===== config.mk =====
export PLATFORM = ihp-sg13g2
export DESIGN_NAME = cos_horner_seq_flat
export DESIGN_NICKNAME = d
export VERILOG_FILES = /design/src/rtl/cos_horner_if.sv /design/src/rtl/cos_horner_seq.sv /design/src/flat_wrapper.sv
export SDC_FILE = /design/constraint.sdc
export NUM_CORES = 2
export LEC_CHECK = 0
export ABC_AREA = 1
export BUFFER_PORTS_ARGS = -buffer_cell sg13g2_buf_2
export CAP_MARGIN = 20
export CORE_MARGIN = 22
export CORE_UTILIZATION = 25
export CTS_CLUSTER_DIAMETER = 30
export CTS_CLUSTER_SIZE = 8
export DETAILED_ROUTE_END_ITERATION = 8
export GPL_TIMING_DRIVEN = 0
export MAX_ROUTING_LAYER = Metal4
export PLACE_DENSITY = 0.48
export SETUP_SLACK_MARGIN = 0.15
export SLEW_MARGIN = 10
export SYNTH_ARGS = -nofsm -noshare
export SYNTH_HDL_FRONTEND = slang
export SYNTH_SLANG_ARGS = --single-unit

===== constraint.sdc =====
create_clock -name clk -period 18 [get_ports clk]
set_input_delay 1.8 -clock clk [delete_from_list [all_inputs] [get_ports clk]]
set_output_delay 1.8 -clock clk [all_outputs]
set_load 0.005 [all_outputs]

===== src/rtl/cos_horner_if.sv =====
// Request/response bundle for the sequential cos(x) engine.
interface cos_horner_if;
  logic        start;
  logic [31:0] in_1;
  logic        abort;
  logic        ready;
  logic        done;
  logic [31:0] out_1;
  logic        err;

  modport master (output start, in_1, abort, input ready, done, out_1, err);
  modport slave  (input start, in_1, abort, output ready, done, out_1, err);
endinterface


===== src/rtl/cos_horner_seq.sv =====
// Sequential IEEE-754 single cos(x): Horner series evaluated on one shared
// multiplier and one shared add/sub unit, subnormals flushed to zero.
module cos_horner_seq #(
  parameter int unsigned N_TERMS   = 5,
  parameter int unsigned STEP_WAIT = 0
) (
  input  logic         clk,
  input  logic         rst_n,
  cos_horner_if.slave  bus
);
  localparam int unsigned KW = 3;
  localparam int unsigned WW = 4;
  localparam logic [31:0] ONE   = 32'h3F800000;
  localparam logic [31:0] QNAN  = 32'h7FC00000;

  typedef enum logic [2:0] {S_IDLE, S_SQ, S_MC, S_MT, S_SUB} state_t;

  // Multiply with RNE rounding; returns {invalid, overflow, underflow, result}.
  function automatic logic [34:0] fp_mul(input logic [31:0] a, input logic [31:0] b);
    logic        sgn, inv, ovf, unf, g, st;
    logic [47:0] prod;
    logic [22:0] m;
    logic [31:0] r;
    int          e;
    sgn  = a[31] ^ b[31];
    prod = 48'({1'b1, a[22:0]}) * 48'({1'b1, b[22:0]});
    if (prod[47]) begin
      e = int'(a[30:23]) + int'(b[30:23]) - 126;
      m = prod[46:24]; g = prod[23]; st = |prod[22:0];
    end else begin
      e = int'(a[30:23]) + int'(b[30:23]) - 127;
      m = prod[45:23]; g = prod[22]; st = |prod[21:0];
    end
    inv = 1'b0; ovf = 1'b0; unf = 1'b0; r = '0;
    if ((a[30:23] == 8'hFF && a[22:0] != '0) || (b[30:23] == 8'hFF && b[22:0] != '0) ||
        (a[30:23] == 8'hFF && b[30:23] == 8'h00) || (b[30:23] == 8'hFF && a[30:23] == 8'h00)) begin
      inv = 1'b1; r = QNAN;
    end else if (a[30:23] == 8'hFF || b[30:23] == 8'hFF) begin
      ovf = 1'b1; r = {sgn, 8'hFF, 23'h0};
    end else if (a[30:23] == 8'h00 || b[30:23] == 8'h00) begin
      r = {sgn, 31'h0};
    end else if (e >= 255) begin
      ovf = 1'b1; r = {sgn, 8'hFF, 23'h0};
    end else if (e <= 0) begin
      unf = 1'b1; r = {sgn, 31'h0};
    end else begin
      // A rounding carry out of the mantissa bumps the exponent, possibly to inf.
      r   = {sgn, 8'(e), m} + 32'(g & (st | m[0]));
      ovf = (r[30:23] == 8'hFF);
    end
    return {inv, ovf, unf, r};
  endfunction

  // Add/sub (op=1: a-b) with RNE rounding; returns {flag, result}.
  function automatic logic [32:0] fp_addsub(input logic [31:0] a, input logic [31:0] b_in,
                                            input logic op);
    logic [31:0] b, big, sml, r;
    logic [63:0] sh;
    logic [27:0] sum;
    logic [26:0] n, big27, s27;
    logic        flg, g, st, found;
    int          d, e, lz;
    b   = {b_in[31] ^ op, b_in[30:0]};
    flg = 1'b0; r = '0; n = '0; lz = 0; found = 1'b0;
    big = (b[30:0] > a[30:0]) ? b : a;
    sml = (b[30:0] > a[30:0]) ? a : b;
    d   = int'(big[30:23]) - int'(sml[30:23]);
    if (d > 63) d = 63;
    sh    = {1'b1, sml[22:0], 40'h0} >> d;
    s27   = {sh[63:38], sh[37] | (|sh[36:0])};
    big27 = {1'b1, big[22:0], 3'b000};
    sum   = (big[31] == sml[31]) ? {1'b0, big27} + {1'b0, s27} : {1'b0, big27} - {1'b0, s27};
    e     = int'(big[30:23]);
    if (sum[27]) begin
      n = {sum[27:2], sum[1] | sum[0]};
      e = e + 1;
    end else begin
      for (int i = 26; i >= 0; i--) begin
        if (!found && sum[i]) begin
          lz = 26 - i; found = 1'b1;
        end
      end
      n = sum[26:0] << lz;
      e = e - lz;
    end
    g  = n[2];
    st = |n[1:0];
    if ((a[30:23] == 8'hFF && a[22:0] != '0) || (b[30:23] == 8'hFF && b[22:0] != '0) ||
        (a[30:23] == 8'hFF && b[30:23] == 8'hFF && a[31] != b[31])) begin
      flg = 1'b1; r = QNAN;
    end else if (a[30:23] == 8'hFF) begin
      flg = 1'b1; r = a;
    end else if (b[30:23] == 8'hFF) begin
      flg = 1'b1; r = b;
    end else if (b[30:23] == 8'h00) begin
      r = (a[30:23] == 8'h00) ? 32'h0 : a;
    end else if (a[30:23] == 8'h00) begin
      r = b;
    end else if (sum == '0) begin
      r = 32'h0;
    end else if (e >= 255) begin
      flg = 1'b1; r = {big[31], 8'hFF, 23'h0};
    end else if (e <= 0) begin
      flg = 1'b1; r = {big[31], 31'h0};
    end else begin
      r   = {big[31], 8'(e), n[25:3]} + 32'(g & (st | n[3]));
      flg = (r[30:23] == 8'hFF);
    end
    return {flg, r};
  endfunction

  state_t          r_state;
  logic            r_ready, r_done, r_err, r_acc;
  logic [31:0]     r_out, r_x, r_z, r_p, r_q, r_t;
  logic [KW-1:0]   r_k;
  logic [WW-1:0]   r_wait;

  logic [31:0]     w_coef, w_ma, w_mb, w_mul, w_add;
  logic [2:0]      w_mul_flg;
  logic            w_add_flg, w_last;

  // Horner coefficients 1/((2k+1)(2k+2)).
  always_comb begin
    case (r_k)
      3'd0:    w_coef = 32'h3F000000;
      3'd1:    w_coef = 32'h3DAAAAAB;
      3'd2:    w_coef = 32'h3D088889;
      3'd3:    w_coef = 32'h3C924925;
      default: w_coef = 32'h3C360B61;
    endcase
  end

  // Shared multiplier operand mux, fed from registers only.
  always_comb begin
    w_ma = r_x;
    w_mb = r_x;
    case (r_state)
      S_MC:    begin w_ma = r_z; w_mb = w_coef; end
      S_MT:    begin w_ma = r_p; w_mb = r_t;    end
      default: ;
    endcase
  end

  assign {w_mul_flg, w_mul} = fp_mul(w_ma, w_mb);
  assign {w_add_flg, w_add} = fp_addsub(ONE, r_q, 1'b1);
  assign w_last             = (r_wait == WW'(STEP_WAIT));

  always_ff @(posedge clk or negedge rst_n) begin
    if (!rst_n) begin
      r_state <= S_IDLE;
      r_ready <= 1'b1;
      r_done  <= 1'b0;
      r_err   <= 1'b0;
      r_acc   <= 1'b0;
      r_out   <= '0;
      r_x     <= '0;
      r_z     <= '0;
      r_p     <= '0;
      r_q     <= '0;
      r_t     <= '0;
      r_k     <= '0;
      r_wait  <= '0;
    end else begin
      r_done <= 1'b0;
      if (r_state == S_IDLE) begin
        if (bus.start) begin
          r_x     <= bus.in_1;
          r_t     <= ONE;
          r_k     <= KW'(N_TERMS - 1);
          r_acc   <= 1'b0;
          r_wait  <= '0;
          r_ready <= 1'b0;
          r_state <= S_SQ;
        end
      end else if (bus.abort) begin
        r_state <= S_IDLE;
        r_ready <= 1'b1;
        r_wait  <= '0;
      end else if (!w_last) begin
        r_wait <= r_wait + WW'(1);
      end else begin
        r_wait <= '0;
        case (r_state)
          S_SQ: begin
            r_z     <= w_mul;
            r_acc   <= r_acc | (|w_mul_flg);
            r_state <= S_MC;
          end
          S_MC: begin
            r_p     <= w_mul;
            r_acc   <= r_acc | (|w_mul_flg);
            r_state <= S_MT;
          end
          S_MT: begin
            r_q     <= w_mul;
            r_acc   <= r_acc | (|w_mul_flg);
            r_state <= S_SUB;
          end
          S_SUB: begin
            r_t   <= w_add;
            r_acc <= r_acc | w_add_flg;
            if (r_k == '0) begin
              r_state <= S_IDLE;
              r_ready <= 1'b1;
              r_done  <= 1'b1;
              r_out   <= w_add;
              r_err   <= r_acc | w_add_flg;
            end else begin
              r_k     <= r_k - KW'(1);
              r_state <= S_MC;
            end
          end
          default: r_state <= S_IDLE;
        endcase
      end
    end
  end

  assign bus.ready = r_ready;
  assign bus.done  = r_done;
  assign bus.out_1 = r_out;
  assign bus.err   = r_err;
endmodule


===== src/flat_wrapper.sv =====
// flat-port wrapper written by rule: the top's interface ports become plain ports
module cos_horner_seq_flat 
#(
  parameter int unsigned N_TERMS   = 5,
  parameter int unsigned STEP_WAIT = 0
)
  (clk, rst_n, bus_start, bus_in_1, bus_abort, bus_ready, bus_done, bus_out_1, bus_err);
  cos_horner_if bus_i ();
  input  logic clk;
  input  logic rst_n;
  input wire logic [$bits(bus_i.start)-1:0] bus_start;
  input wire logic [$bits(bus_i.in_1)-1:0] bus_in_1;
  input wire logic [$bits(bus_i.abort)-1:0] bus_abort;
  output wire logic [$bits(bus_i.ready)-1:0] bus_ready;
  output wire logic [$bits(bus_i.done)-1:0] bus_done;
  output wire logic [$bits(bus_i.out_1)-1:0] bus_out_1;
  output wire logic [$bits(bus_i.err)-1:0] bus_err;
  assign bus_i.start = bus_start;
  assign bus_i.in_1 = bus_in_1;
  assign bus_i.abort = bus_abort;
  assign bus_ready = bus_i.ready;
  assign bus_done = bus_i.done;
  assign bus_out_1 = bus_i.out_1;
  assign bus_err = bus_i.err;
  cos_horner_seq #(.N_TERMS(N_TERMS), .STEP_WAIT(STEP_WAIT)) u_core (.clk(clk), .rst_n(rst_n), .bus(bus_i));
endmodule

==> key figures <==
Run status
  • Status: finished clean

Finish
  • Share of cells above drive strength 1: under 10%
  • Synthesis-to-finish area growth: 8.47%
  • Most frequent cells in the layout: nand2_1 (1129), nor2_1 (936), inv_1 (617)
  • Antenna diodes: 0
  • Nets: around 7000
  • Most common cell after layout, fill and taps aside: nand2_1

Yosys
  • Library cells used by synthesis: 40
  • Post-synth top area share: 14.3%
  • Ys flop type: dfrbpq_1
  • Cell area after synthesis: 70000 um^2
  • Area leader, netlist: dfrbpq_1
  • Syn_area_per_cell: between 10 and 15 um^2
  • Mapped Cells: between 6000 and 7000
  • Synth Warn #: 1
  • #FFs+latches synth: just over 200
  • Syn Nets: 6588
  • Synth area leaders: dfrbpq_1 (14%), nand2_1 (12%), xnor2_1 (10%)
  • Sequential area share after synthesis: approximately 14%

Route
  • DR WL/cell: between 30 and 40 um
  • Drc violations: 0
  • Vias: 42291
  • ANT nets after route: 0
  • Via density: 6.07
  • Iteration-0 DRC Markers: 2043
  • DRT Pass-1 Iters: 5
  • WL final: ~210000 um

Run
  • Maxcap violations: 0

STA
  • Final Max Tran Viols: 0
  • Final Critical Period: about 10 ns
  • Fmax: 96.2 MHz
  • Max-Slew Margin vs Limit: around three quarters
  • RSZ-0062 raised after global routing: no
  • Slew @ Worst Pin: approximately 0.59 ns
  • Final WS setup: around 7.6 ns
  • Max Clock Skew: around 0.016 ns
  • Pins over their fanout limit: 0
  • Setup TNS: 0 ns
  • Final Setup Violations: 0
  • Final Hold Viols: 0
  • Tcrit/Tclk final: between 50% and 60%
  • Hold WS: 0.275 ns

Critical path
  • Worst Setup Start Kind: flip-flop
  • Worst Setup End Kind: flip-flop
  • Largest fanout on the critical path: 8
  • Crit path from: u_core.r_state[0]$_DFFE_PN0P_
  • Reg2Reg Depth: 73
  • CP arrival: approximately 11 ns
  • Reg-to-Reg Start: u_core.r_state[0]$_DFFE_PN0P_
  • Slowest-stage cell, CP: nand3_1
  • Crit Path Category: flip-flop to flip-flop
  • Critical Path RT: 18.15 ns
  • Most used cell along the critical path: nand2_2
  • Worst path max stage delay: slightly above 0.4 ns

GRT
  • Vias in the first global route: 42643
  • Antenna violations before repair: 2
  • Gr usage total: around 11%
  • Largest net degree at the start of global routing: 9
  • First-pass GRT wire length: between 300000 and 400000 um
  • Congestion Overflow GR: 0

Floorplanning
  • Die footprint: about 330000 um^2
  • Initial Util: between 20% and 30%
  • Row count: 139
  • Core box area: 278000 um^2
  • Die height: between 500 and 600 um
  • Die width: between 500 and 600 um
  • I/O pin cnt: between 70 and 80
  • Tap Cells: 0

Clock tree
  • Post-CTS Setup Repair Bufs: 0
  • Clock tree buffer depth: 3
  • CTS hold repair buffers: 0
  • CTS H-tree depth: 3
  • CTS tree: done
  • Post-cts sizing count: 0
  • Worst-skew pair later-pin latency: around 0.29 ns
  • Clk slew on worst S/H paths: ~0.020 ns
  • Root Driver: buf_16
  • CTS buffer count: 62
  • CTS sink count: roughly 210

Place
  • GPL Wtd Cong: approximately 0.61
  • Number of port buffers: approximately 70
  • Pre-CTS WS: approximately 7.7 ns
  • DP HPWL: between 150000 and 200000 um

Hold path
  • Worst Hold Class: flip-flop to flip-flop
  • Hold Crit Depth: 1
  • Hold Crit Start: u_core.r_z[31]$_DFFE_PN0P_
-- synthesized netlist by cell type, drive strengths merged (16+ instances only) --
cell    count
and2      152
nand2b    192
nor2      971
nand3     316
o21ai     339
a221oi     24
nand4      52
mux2       54
a21o      156
dfrbpq    205
a22oi      68
nor4       16
xor2      485
nor2b     196
xnor2     487
buf       334
nand3b     23
a21oi     500
nor3       67
inv       636
nand2    1252
-- final cells by class --
cell class | instances | area (um^2)
Fill cell | 19791 | 202000
Buffer | 335 | 4080
Clock inverter | 24 | 163
Multi-Input combinational cell | 5376 | 52300
Sequential cell | 205 | 10000
Inverter | 636 | 3570
Clock buffer | 80 | 3410
Timing Repair Buffer | 308 | 2360
-- routing by layer --
| layer | wire length (um) | GRT usage (%) |
|---|---|---|
| Metal2 | 100000 | 18.0 |
| Metal3 | 104000 | 14.6 |
| Metal4 | 10100 | 0.514 |
| Metal5 | 0 | - |
-- registers in the layout (all words and copies together), names as in the netlist, 3 cells and up --
name and cells:
u_core.r_t 32, u_core.bus.out_1 32, u_core.r_z 32, u_core.r_x 31, u_core.r_q 32, u_core.r_state 3, u_core.r_wait 4, u_core.r_p 32
u_core.r_k 3
-- metrics by stage --
stage | cells | util [%] | cell area, um^2
after floorplan | 6552 | - | 70000
after detailed placement | 6860 | 26.0 | 72400
final | 6964 | 27.3 | 76000
after global routing | 6964 | 27.3 | 76000
after CTS | 6964 | 27.3 | 76000
after global placement | 6620 | 25.4 | 70600
-- worst paths after layout --
kind                                                end  slack (ns)
setup / recovery              u_core.r_z[2]$_DFFE_PN0P_        7.61
hold / removal               u_core.r_z[31]$_DFFE_PN0P_        0.28
setup reg to reg              u_core.r_z[2]$_DFFE_PN0P_        7.61
hold reg to reg              u_core.r_z[31]$_DFFE_PN0P_        0.28
max in group asynchronous     u_core.r_q[8]$_DFFE_PN0P_       14.80
min in group asynchronous  u_core.r_wait[1]$_DFFE_PN0P_        2.00
-- cell families after synthesis --
family	share of synthesized area [%]
flip-flops	14.3
XOR/XNOR	20.2
buffers and inverters	10.9
multiplexers	1.40
AND/OR/NAND/NOR	37.9
AO/OA/AOI/OAI	15.3
-- critical path, delay by kind of cell (launching register included) --
family	cells	cell delay, ns
AO/OA/AOI/OAI	5	0.69
buffers and inverters	30	4.81
AND/OR/NAND/NOR	26	2.49
flip-flops	1	0.18
XOR/XNOR	12	2.01
Power is left out: the tool's default activity adds up to more than one toggle a clock period on the data nets, which glitch-free logic cannot reach.
